### src/rtl/pc_seq_pkg.sv
// Shared types for the program-counter sequencer: the operation enum and
// the priority encoder that reduces the control inputs to one operation.
package pc_seq_pkg;

    typedef enum logic [2:0] {
        OP_NONE = 3'd0,
        OP_INC  = 3'd1,
        OP_REL  = 3'd2,
        OP_LD   = 3'd3,
        OP_CALL = 3'd4,
        OP_RET  = 3'd5
    } op_e;

    // ret > call > ld_pc > rel_br > inc_pc; reset is handled by the registers.
    function automatic op_e prio_encode(
        input logic ret,
        input logic call,
        input logic ld_pc,
        input logic rel_br,
        input logic inc_pc
    );
        op_e op_v;
        if (ret) begin
            op_v = OP_RET;
        end else if (call) begin
            op_v = OP_CALL;
        end else if (ld_pc) begin
            op_v = OP_LD;
        end else if (rel_br) begin
            op_v = OP_REL;
        end else if (inc_pc) begin
            op_v = OP_INC;
        end else begin
            op_v = OP_NONE;
        end
        return op_v;
    endfunction

endpackage

### src/rtl/return_stack.sv
// Return-address LIFO. Only the occupancy counter is reset; entry storage
// is never read while the stack is empty, so it carries no reset.
module return_stack #(
    parameter int ADDR_W      = 5,
    parameter int STACK_DEPTH = 4
) (
    input  logic              clk,
    input  logic              rst,
    input  logic              push,
    input  logic              pop,
    input  logic [ADDR_W-1:0] din,
    output logic [ADDR_W-1:0] dout,
    output logic              full,
    output logic              empty
);
    import pc_seq_pkg::*;

    localparam int CNT_W = $clog2(STACK_DEPTH + 1);
    localparam int IDX_W = (STACK_DEPTH > 1) ? $clog2(STACK_DEPTH) : 1;

    logic [ADDR_W-1:0] mem_r [STACK_DEPTH];
    logic [CNT_W-1:0]  count_r;
    logic [CNT_W-1:0]  top_cnt_s;
    logic [IDX_W-1:0]  wr_idx_s;
    logic [IDX_W-1:0]  top_idx_s;
    logic              do_push_s;
    logic              do_pop_s;

    assign full      = (count_r == CNT_W'(STACK_DEPTH));
    assign empty     = (count_r == '0);
    assign top_cnt_s = count_r - CNT_W'(1);
    assign wr_idx_s  = IDX_W'(count_r);
    assign top_idx_s = IDX_W'(top_cnt_s);
    // Pop wins over push so the counter can never move two ways at once.
    assign do_pop_s  = pop && !empty;
    assign do_push_s = push && !full && !do_pop_s;

    // Top-of-stack read; forced to zero when nothing valid is stored.
    always_comb begin
        dout = '0;
        if (empty) begin
            dout = '0;
        end else begin
            dout = mem_r[top_idx_s];
        end
    end

    // Occupancy counter, bounded to 0..STACK_DEPTH by the guards above.
    always_ff @(posedge clk) begin
        if (rst) begin
            count_r <= '0;
        end else if (do_pop_s) begin
            count_r <= count_r - CNT_W'(1);
        end else if (do_push_s) begin
            count_r <= count_r + CNT_W'(1);
        end else begin
            count_r <= count_r;
        end
    end

    // Entry storage write port.
    always_ff @(posedge clk) begin
        if (do_push_s) begin
            mem_r[wr_idx_s] <= din;
        end
    end

endmodule

### src/rtl/pc_sequencer.sv
// Program-counter sequencer: increment, relative branch, absolute jump,
// call/return through a bounded return stack, with a sticky stack error flag.
module pc_sequencer #(
    parameter int ADDR_W      = 5,
    parameter int STACK_DEPTH = 4,
    parameter int RESET_ADDR  = 0
) (
    input  logic              clk,
    input  logic              rst,
    input  logic              ld_pc,
    input  logic              inc_pc,
    input  logic              rel_br,
    input  logic              call,
    input  logic              ret,
    input  logic              clr_err,
    input  logic [ADDR_W-1:0] ir_addr,
    output logic [ADDR_W-1:0] pc_addr,
    output logic              stack_full,
    output logic              stack_empty,
    output logic              stack_err
);
    import pc_seq_pkg::*;

    op_e               op_s;
    logic [ADDR_W-1:0] pc_r;
    logic [ADDR_W-1:0] pc_next_s;
    logic [ADDR_W-1:0] ret_addr_s;
    logic [ADDR_W-1:0] top_s;
    logic              push_s;
    logic              pop_s;
    logic              err_set_s;
    logic              full_s;
    logic              empty_s;
    logic              stack_err_r;

    assign op_s        = prio_encode(ret, call, ld_pc, rel_br, inc_pc);
    assign ret_addr_s  = pc_r + ADDR_W'(1);
    assign pc_addr     = pc_r;
    assign stack_full  = full_s;
    assign stack_empty = empty_s;
    assign stack_err   = stack_err_r;

    return_stack #(
        .ADDR_W      (ADDR_W),
        .STACK_DEPTH (STACK_DEPTH)
    ) u_return_stack (
        .clk   (clk),
        .rst   (rst),
        .push  (push_s),
        .pop   (pop_s),
        .din   (ret_addr_s),
        .dout  (top_s),
        .full  (full_s),
        .empty (empty_s)
    );

    // Next-PC mux plus stack handshakes; a rejected call/ret only flags an error.
    always_comb begin
        pc_next_s = pc_r;
        push_s    = 1'b0;
        pop_s     = 1'b0;
        err_set_s = 1'b0;
        case (op_s)
            OP_INC:  pc_next_s = pc_r + ADDR_W'(1);
            // Offset is already ADDR_W wide, so the modular add is the sign-extended add.
            OP_REL:  pc_next_s = pc_r + ir_addr;
            OP_LD:   pc_next_s = ir_addr;
            OP_CALL: begin
                if (!full_s) begin
                    push_s    = 1'b1;
                    pc_next_s = ir_addr;
                end else begin
                    err_set_s = 1'b1;
                end
            end
            OP_RET: begin
                if (!empty_s) begin
                    pop_s     = 1'b1;
                    pc_next_s = top_s;
                end else begin
                    err_set_s = 1'b1;
                end
            end
            OP_NONE: pc_next_s = pc_r;
            default: pc_next_s = pc_r;
        endcase
    end

    // Program counter register.
    always_ff @(posedge clk) begin
        if (rst) begin
            pc_r <= ADDR_W'(RESET_ADDR);
        end else begin
            pc_r <= pc_next_s;
        end
    end

    // Sticky error flag; a new error in the same cycle beats clr_err.
    always_ff @(posedge clk) begin
        if (rst) begin
            stack_err_r <= 1'b0;
        end else if (err_set_s) begin
            stack_err_r <= 1'b1;
        end else if (clr_err) begin
            stack_err_r <= 1'b0;
        end else begin
            stack_err_r <= stack_err_r;
        end
    end

endmodule

### config.mk
export PLATFORM = ihp-sg13g2
export DESIGN_NAME = pc_sequencer
export DESIGN_NICKNAME = d
export VERILOG_FILES = /design/src/rtl/pc_seq_pkg.sv /design/src/rtl/return_stack.sv /design/src/rtl/pc_sequencer.sv
export SDC_FILE = /design/constraint.sdc
export NUM_CORES = 1
export LEC_CHECK = 0
export BUFFER_PORTS_ARGS = -buffer_cell sg13g2_buf_2
export CAP_MARGIN = 20
export CORE_MARGIN = 20
export CORE_UTILIZATION = 34
export CTS_BUF_LIST = sg13g2_buf_16
export CTS_CLUSTER_SIZE = 5
export DETAILED_ROUTE_END_ITERATION = 12
export PLACE_DENSITY = 0.49
export SLEW_MARGIN = 10
export SYNTH_ARGS = -nofsm -noshare
export SYNTH_HDL_FRONTEND = slang
export SYNTH_HIERARCHICAL = 1
export SYNTH_SLANG_ARGS = --single-unit
### constraint.sdc
create_clock -name clk -period 2.4 [get_ports clk]
set_input_delay 0.12 -clock clk [delete_from_list [all_inputs] [get_ports clk]]
set_output_delay 0.12 -clock clk [all_outputs]
set_load 0.01 [all_outputs]
# == Word level (Yosys, flattened, before mapping) ==
# Memories as Yosys holds them, arrays and structs flattened.
# Cells that the tools add are included.
# totals
reg_bits,9
ramBits,20
inputBits,13
out_inout_bits,8
memories,1
# op_classes
add_sub_neg,4
eq_ne,8
mux,21
n_reduce_logical,11
# mem_list
memory,depth,width,read_ports,rd_clocked_by_memory_dff,wr,line_no,text
u_return_stack.mem_r,4,5,1,0,1,return_stack.sv:21,logic [ADDR_W-1:0] mem_r [STACK_DEPTH];
# ops
op,count
one-hot mux 5 bit (5 select lines),1
two-way mux 3 bit,4
two-way mux 1 bit,11
two-way mux 5 bit,2
"== test 3 bit, second input constant",3
"== test 3 x 2 -> 1 bit, second input constant",2
"adder 5 x 1 -> 5 bit, second input constant",1
adder 5 bit,1
nonzero test 5 bit,1
two-way mux 2 bit,2
"!= test 2 bit, second input constant",2
nonzero test 2 bit,2
"adder 3 x 1 -> 3 bit, second input constant",1
"== test 3 x 1 -> 1 bit, second input constant",1
logical AND 1 bit,3
logical NOT 1 bit,3
logical NOT 3 bit,1
AND reduction 3 bit,1
"subtractor 3 x 1 -> 3 bit, second input constant",1
one-hot mux 1 bit (2 select lines),1

# == Logic depth before layout (Yosys ltp) ==
# Gate-level depths: netlist of the first run.
# logic_depth
ltp_word,12
ltp_mapped,9

# == Cells and area by module ==
# Netlist of the first run, hierarchy kept.
# modules_own_cells
module,instances,cells_each,area_per_inst_um2,seq_area_each_um2
return_stack,1,97,2044.8,1126.7
pc_sequencer,1,110,1389.7,293.9

# == Worst setup path before layout of the first run ==
# OpenSTA, ideal clock, no wires.
# synth_path
kind,register to register
from,register u_return_stack.count_r[0]
to,memory u_return_stack.mem_r[2][3]
setup_ns,0.123
t_arrival_ns,1.306
t_required_ns,2.277
setup_slack_ns,0.971
path_stages_with_launch,9
synth_period_minus_slack_ns,1.429
path_cell_list,dfrbpq_1 buf_8 buf_1 nor3_1 nor3_1 nor2b_1 and3_1 buf_2 mux2_1
# synth_via
elab_cells_between_ends,14
cone_classes,eq/ne: 1; mux: 6; reduce/logical: 7
# synth_lines
element,line_no,text
start: declaration,return_stack.sv:22,logic [CNT_W-1:0] count_r;
start signal: assignment,return_stack.sv:53,count_r <= count_r - CNT_W'(1);
start signal: assignment,return_stack.sv:55,count_r <= count_r + CNT_W'(1);
start signal: assignment,return_stack.sv:57,count_r <= count_r;
== test 3 bit,return_stack.sv:29,assign full = (count_r == CNT_W'(STACK_DEPTH));
net stack_full,pc_sequencer.sv:18,"output logic stack_full,"
two-way mux 1 bit,pc_sequencer.sv:69,if (!full_s) begin
two-way mux 1 bit,pc_sequencer.sv:63,case (op_s)
net push_s,pc_sequencer.sv:29,logic push_s;
logical AND 1 bit (2 in a row),return_stack.sv:36,assign do_push_s = push && !full && !do_pop_s;
two-way mux 1 bit,return_stack.sv:63,if (do_push_s) begin
two-way mux 1 bit (not written as such),return_stack.sv:64,mem_r[wr_idx_s] <= din;
end: declaration,return_stack.sv:21,
# The timed path passes the listed nets, and every way through them passes these cells.

# == Final worst setup path of the first run ==
# layout_path
from,register u_return_stack.count_r[1]
to,memory u_return_stack.mem_r[2][2]
# layout_via
elab_cells_between_ends,14
cone_classes,eq/ne: 1; mux: 6; reduce/logical: 7
# layout_lines
element,line_no
== test 3 bit,return_stack.sv:29
two-way mux 1 bit,pc_sequencer.sv:69
two-way mux 1 bit,pc_sequencer.sv:63
net push_s,pc_sequencer.sv:29
logical AND 1 bit (2 in a row),return_stack.sv:36
two-way mux 1 bit,return_stack.sv:63
two-way mux 1 bit (not written as such),return_stack.sv:64
# The timed path passes the listed nets, and every way through them passes these cells.

==> flow_metrics.py, run 1 <==
metrics = {
    "setup_path": {
        "cp_max_fo": 7,
        "crit_type": "reg -> reg",
        "reg2reg_depth": 6,
        "required_ns": 2.44,
        "cp-start-kind": "flop",
        "endpoint_kind": "flop",
        "crit_arrival_ns": 1.60,
    },
    "pwr": {
        "powerDensity_mw_per_mm2": 436,
        "power.total_mw": 1.81,
        "ir_worst_vdd_uv": 6380,
        "leakage_nw": 352,
    },
    "finish": {
        "area_delta_synth_final_pct": 20.7,
        "seqCellArea_mm2": 0.00142,
        "final_cell_mix": "dfrbpq_1, tiehi, buf_2, mux2_1, a21oi_1",
        "multi_input_area_mm2": 0.00175,
        "drive_gt1_frac": 0.134,
        "post-route-util": 0.437,
        "fillers": 591,
        "layout.nets": 280,
        "n_antenna_cell": 0,
    },
    "clock_network": {
        "cts.path.max_buffers": 2,
        "numCtsBuffers": 9,
        "clkTransAtPathRegs_ns": 0.02,
        "root_buffer": "buf_16",
        "cts_setup_buffers": 0,
        "cts_resized": 0,
        "cts.sinks": 29,
        "cts_tree": "done",
        "holdBufCountCts": 0,
        "htree_levels": 3,
        "clock_latency_ns": 0.16,
    },
    "sta": {
        "setup_viol": 0,
        "slew_viol_final": 0,
        "skew_ns": 0.00486,
        "tightest_slew_ns": 0.283,
        "rsz0062_at_grt": "false",
        "slew_headroom": 0.887,
        "final_hold_viol_count": 0,
        "drv_fanout": 0,
        "fin_tns_setup_ns": 0,
        "fmax_mhz": 642,
        "final.min_clock_period_ns": 1.56,
        "fin_crit_sh": 0.649,
    },
    "grt": {
        "grt_pass1_vias": 1756,
        "gr-total-overflow": 0,
        "metal4_usage": 0,
        "grt_use_metal3": 0.0942,
        "antenna_found_initial": 0,
        "track_usage": 0.0491,
        "grt.metal2_usage": 0.103,
        "busiest_layer": "Metal2",
        "grt_max_degree": 9,
        "grt_pass1_wl_mm": 10.6,
    },
    "yosys": {
        "yosysSeqAreaShare": 0.414,
        "synth_area_leader_cell": "dfrbpq_1",
        "ys_ff_latch": 29,
        "ys_warn_count": 4,
        "syn_area_mm2": 0.00343,
        "syn_inst": 207,
        "yosys.area.top_type_share": 0.414,
        "synth_area_leaders": "dfrbpq_1, mux2_1, a221oi_1",
        "synth_area_per_cell_um2": 16.6,
        "ys_types": 33,
    },
    "floorplan": {
        "die_w_um": 141,
        "core_area_mm2": 0.00948,
        "start_util": 0.362,
        "fp.dieArea_mm2": 0.0197,
        "rows": 25,
        "tapCellCount": 0,
        "die_h_um": 141,
        "ioPinCount": 21,
    },
    "routing": {
        "routed_wl_mm": 6.62,
        "postRouteAntennaNets": 0,
        "dr.pass1.iters": 4,
        "routedWlPerCell_um": 24.7,
        "metal2Wirelength_mm": 3.16,
        "num_vias": 1555,
        "routed_via_density": 5.80,
        "drcViolationCount": 0,
        "route.metal4.wl_um": 24,
        "drt_iter0_markers": 83,
        "route.metal3.wl_mm": 3.43,
    },
    "run_status": {
        "status": "finished clean",
    },
    "hold_path": {
        "holdPathStages": 3,
        "hp-class": "in -> reg",
    },
    "flow_run": {
        "drv_cap": 0,
    },
    "placement": {
        "gp_congestion": 0.477,
        "place.detailed.hpwl_mm": 5.30,
        "io_buffers": 20,
    },
}
==> cell usage after synthesis <==
library cell	n
or3_2	1
or3_1	3
a22oi_1	4
nand3b_1	2
buf_1	2
nor2_2	2
or2_1	4
nor4_1	2
nor3_2	1
and2_1	4
tiehi	2
nor3_1	7
inv_1	11
nand4_1	6
dfrbpq_1	29
a21o_1	1
nor4_2	1
and3_1	2
nor2b_1	8
o21ai_1	10
a21o_2	1
xor2_1	4
a21oi_1	16
nand3_1	8
nand2b_1	11
nand2_1	9
buf_8	6
nand2_2	1
nor2_1	7
buf_2	4
xnor2_1	7
mux2_1	20
a221oi_1	11
==> registers in the layout (all words and copies together), names as in the netlist <==
| register | flops |
|---|---|
| u_return_stack/mem_r | 20 |
| u_return_stack/count_r | 3 |
| stack_err | 1 |
| pc_addr | 5 |
==> final timing paths <==
path                                                        startpoint                                    to  slack (ns)
worst max-delay path            u_return_stack/count_r[1]$_SDFFE_PP0P_  u_return_stack/mem_r[2][2]$_DFFE_PP_        0.84
worst min-delay path                                           clr_err                stack_err$_SDFFE_PP0P_        0.17
worst max register to register  u_return_stack/count_r[1]$_SDFFE_PP0P_  u_return_stack/mem_r[2][2]$_DFFE_PP_        0.84
worst min register to register                  stack_err$_SDFFE_PP0P_                stack_err$_SDFFE_PP0P_        0.30
==> final cells by class <==
type                            count  share of cell area
Clock inverter                      3             0.00394
Sequential cell                    29               0.343
Multi-Input combinational cell    153               0.421
Clock buffer                        9              0.0985
Tie cell                           29              0.0508
Timing Repair Buffer               34              0.0683
Inverter                           11              0.0144
==> worst max-delay path: stages, from the launching register on <==
cell      delay [ns]
dfrbpq_1        0.24
buf_1           0.17
nor3_1          0.09
nor3_1          0.24
nor2b_1         0.24
and3_1          0.26
mux2_1          0.19
==> stage by stage <==
step	setup slack (ns)	cells	cell area [um^2]	hold slack, ns
after CTS	0.864	268	4150	0.157
after global routing	0.741	268	4150	0.165
after detailed placement	0.877	256	3720	0.302
after global placement	0.886	256	3720	0.296
final	0.841	268	4150	0.166
after floorplan	0.971	234	3630	0.173
==> power breakdown <==
| group | switching [mW] | total (mW) | internal [mW] |
|---|---|---|---|
| sequential | 0.0419 | 0.843 | 0.801 |
| clock | 0.185 | 0.732 | 0.547 |
| combinational | 0.115 | 0.234 | 0.119 |
==> logic make-up (layout without fill, tap and decap cells) <==
kind of cell,count (synthesis),after routing,synth area share
compound gates,43,43,0.136
xor+xnor,11,11,0.0465
mux,20,20,0.106
flops,29,29,0.414
simple gates,79,79,0.221
other cells,2,29,0.00423
buf+inv,23,57,0.0734
==> layer usage <==
metal   share of wire  up-vias
Metal1              -      850
Metal5              0        -
Metal3           0.52       13
Metal4         0.0036        0
Metal2           0.48      692
(Power assumes the default switching activity.)
==> run 2, diff against run 1 <==
--- a/config.mk
+++ b/config.mk
@@ -5,6 +5,7 @@
 export SDC_FILE = /design/constraint.sdc
 export NUM_CORES = 1
 export LEC_CHECK = 0
+export ABC_AREA = 1
 export BUFFER_PORTS_ARGS = -buffer_cell sg13g2_buf_2
 export CAP_MARGIN = 20
 export CORE_MARGIN = 20
@@ -12,7 +13,7 @@
 export CTS_BUF_LIST = sg13g2_buf_16
 export CTS_CLUSTER_SIZE = 5
 export DETAILED_ROUTE_END_ITERATION = 12
-export PLACE_DENSITY = 0.49
+export PLACE_DENSITY = 0.52
 export SLEW_MARGIN = 10
 export SYNTH_ARGS = -nofsm -noshare
 export SYNTH_HDL_FRONTEND = slang
==> constraint.sdc (replaced) <==
create_clock -name clk -period 1.35 [get_ports clk]
set_input_delay 0.0675 -clock clk [delete_from_list [all_inputs] [get_ports clk]]
set_output_delay 0.0675 -clock clk [all_outputs]
set_load 0.01 [all_outputs]
==> run 2 against run 1 <==
Effect of this change: die area down 7.8%; via count down 1.8%; highest routed layer unchanged; final area down 5.5%; first-iteration DRC count down 6.0%; flip-flop and latch count unchanged; non-clock buffer count unchanged; critical path depth up 5; critical endpoint is now pc_addr[2]$_SDFFE_PP0P_; worst hold slack worse by 0.088 ns; fmax up 28%; sequential power up 68%.
==> flow_metrics.py, run 2 <==
metrics = {
    "run_status": {
        "status": "finished clean",
    },
    "yosys": {
        "synth_compound_gate_area_share": 0.204,
        "synth_xor_area_frac": 0.0379,
        "synth_comb_area_leader": "simple AND/OR/NAND/NOR gates",
        "syn_inst": 215,
        "synth_area_leader_cell": "dfrbpq_1",
        "synth.most_common_cell": "nand2_1",
        "muxShareOfSynthArea": 0,
        "ys_warn_count": 4,
        "synth-simple-area-share": 0.219,
        "ys_ff_latch": 29,
        "syn_area_mm2": 0.00306,
        "yosysSeqAreaShare": 0.464,
        "synth-main-ff-cell": "dfrbpq_1",
        "synth_area_leaders": "dfrbpq_1, nand2_1, o21ai_1",
        "yosys.area.top_type_share": 0.464,
        "synth_area_per_cell_um2": 14.3,
        "ys_types": 25,
        "synth_commonest_cells": "nand2_1, dfrbpq_1, o21ai_1",
    },
    "placement": {
        "post-place-cells": 268,
        "pre_cts_slack_ns": 0.0939,
        "place.detailed.hpwl_mm": 4.62,
        "gp_congestion": 0.477,
        "io_buffers": 20,
    },
    "pwr": {
        "powerDensity_mw_per_mm2": 764,
        "switching_share": 0.185,
        "net-switching-power_mw": 0.553,
        "p_seq_frac": 0.473,
        "pwr-share-comb": 0.094,
        "leakage_nw": 310,
        "clkPwrFrac": 0.433,
        "power.total_mw": 2.99,
        "internal_power_mw": 2.44,
        "ir_worst_vdd_uv": 4930,
    },
    "floorplan": {
        "rows": 24,
        "tapCellCount": 0,
        "ioPinCount": 21,
        "die_w_um": 135,
        "fp.dieArea_mm2": 0.0182,
        "die_h_um": 135,
        "start_util": 0.357,
        "core_area_mm2": 0.00858,
    },
    "finish": {
        "final_cell_mix": "nand2_1, tiehi, inv_1, o21ai_1, dfrbpq_1",
        "layout.nets": 296,
        "area_delta_synth_final_pct": 27.9,
        "fillers": 547,
        "largest_reg_flops": 20,
        "stdcell_count": 284,
        "final_common_cell": "nand2_1",
        "drive_gt1_frac": 0.165,
        "largest_register": "u_return_stack/mem_r",
        "n_antenna_cell": 0,
    },
    "clock_network": {
        "cts.sinks": 29,
        "clkTransAtPathRegs_ns": 0.02,
        "cts.path.max_buffers": 2,
        "htree_levels": 3,
        "root_buffer": "buf_16",
        "holdBufCountCts": 0,
        "cts_tree": "done",
        "clock_latency_ns": 0.16,
        "numCtsBuffers": 9,
    },
    "setup_path": {
        "cp-start-kind": "flop",
        "crit_path_start": "u_return_stack/count_r[2]$_SDFFE_PP0P_",
        "endpoint_kind": "flop",
        "cp_max_fo": 6,
        "crit_arrival_ns": 1.24,
        "crit_type": "reg -> reg",
        "required_ns": 1.38,
        "reg2reg_from": "u_return_stack/count_r[2]$_SDFFE_PP0P_",
    },
    "sta": {
        "slew_viol_final": 0,
        "drv_fanout": 0,
        "fin_crit_sh": 0.899,
        "fin_tns_setup_ns": 0,
        "final_hold_viol_count": 0,
        "fmax_mhz": 824,
        "setup_viol": 0,
        "skew_ns": 0.00501,
        "slew_headroom": 0.891,
        "fin_ws_ns": 0.137,
        "final.min_clock_period_ns": 1.21,
        "tightest_slew_ns": 0.274,
    },
    "routing": {
        "routed_via_density": 5.38,
        "dr.pass1.iters": 4,
        "postRouteAntennaNets": 0,
        "routedWlPerCell_um": 20.5,
        "route.metal4.wl_um": 74,
        "routed_wl_mm": 5.84,
        "drt_iter0_markers": 78,
        "route.metal3.wl_mm": 2.63,
        "drcViolationCount": 0,
        "num_vias": 1527,
        "metal2Wirelength_mm": 3.13,
    },
    "hold_path": {
        "hp-class": "in -> reg",
        "hp-start": "rst",
    },
    "grt": {
        "grt_max_degree": 9,
        "gr-total-overflow": 0,
        "track_usage": 0.0471,
        "grt_pass1_wl_mm": 9.17,
        "antenna_found_initial": 0,
        "grt_pass1_vias": 1540,
    },
    "flow_run": {
        "drv_cap": 0,
    },
}
## run 2: final cells by class
class,instances,area [um^2],share of cell area
inverter,27,152,0.0389
timing repair buffer,34,292,0.0745
tie,29,210,0.0537
clock inverter,3,16.3,0.00417
clock buffer,9,408,0.104
sequential,29,1420,0.363
multi-input combinational,153,1420,0.361
## run 2: through the flow
stage	area, um^2	hold slack (ns)	util
floorplan	3260	0.120	-
global placement	3450	0.246	0.402
detailed placement	3450	0.245	0.402
CTS	3870	0.0704	0.452
global route	3920	0.0714	0.457
finish	3920	0.0780	0.457
## run 2: path summary, 6_finish.rpt
kind | to | slack, ns | cells past startpoint
setup reg to reg | pc_addr[2]$_SDFFE_PP0P_ | 0.14 | 11
hold reg to reg | u_return_stack/mem_r[1][1]$_DFFE_PP_ | 0.29 | 2
hold / removal | stack_err$_SDFFE_PP0P_ | 0.08 | 2
setup / recovery | pc_addr[2]$_SDFFE_PP0P_ | 0.14 | 11
## run 2: worst max-delay path: stages (launching register included)
cell,delay (ns)
dfrbpq_1,0.22
inv_1,0.08
nand2_2,0.06
inv_2,0.03
nor2_2,0.11
a21oi_1,0.07
inv_1,0.06
o21ai_1,0.11
inv_2,0.08
buf_4,0.11
o21ai_1,0.05
a21oi_1,0.08
## run 2: kinds of logic (layout without fill, tap and decap cells)
logic type             count (synthesis)  count (layout)
AND/OR/NAND/NOR                       80              80
AO/OA/AOI/OAI                         65              65
buffers and inverters                 31              73
flip-flops                            29              29
XOR/XNOR                               8               8
other                                  2              29
## run 2: power by group through the flow
stage	Sequential (mW)	Clock [mW]	Combinational (mW)
after floorplan	1.41	0	0.191
after global placement	1.42	0	0.272
after detailed placement	1.42	0	0.273
after CTS	1.42	1.32	0.275
after global routing	1.43	1.36	0.322
final	1.42	1.30	0.280
## run 2: routing by layer
metal   vias up  global-route usage  share of wire
Metal5        -                   0              0
Metal4        0                   0          0.013
Metal3       21              0.0779           0.45
Metal2      653               0.115           0.54
Metal1      853                   -              -
## run 2: timing repair
action                                  in CTS  in global routing
endpoints found under the setup margin       0                  8
setup buffers                                0                  4
gates resized for setup                      0                  4
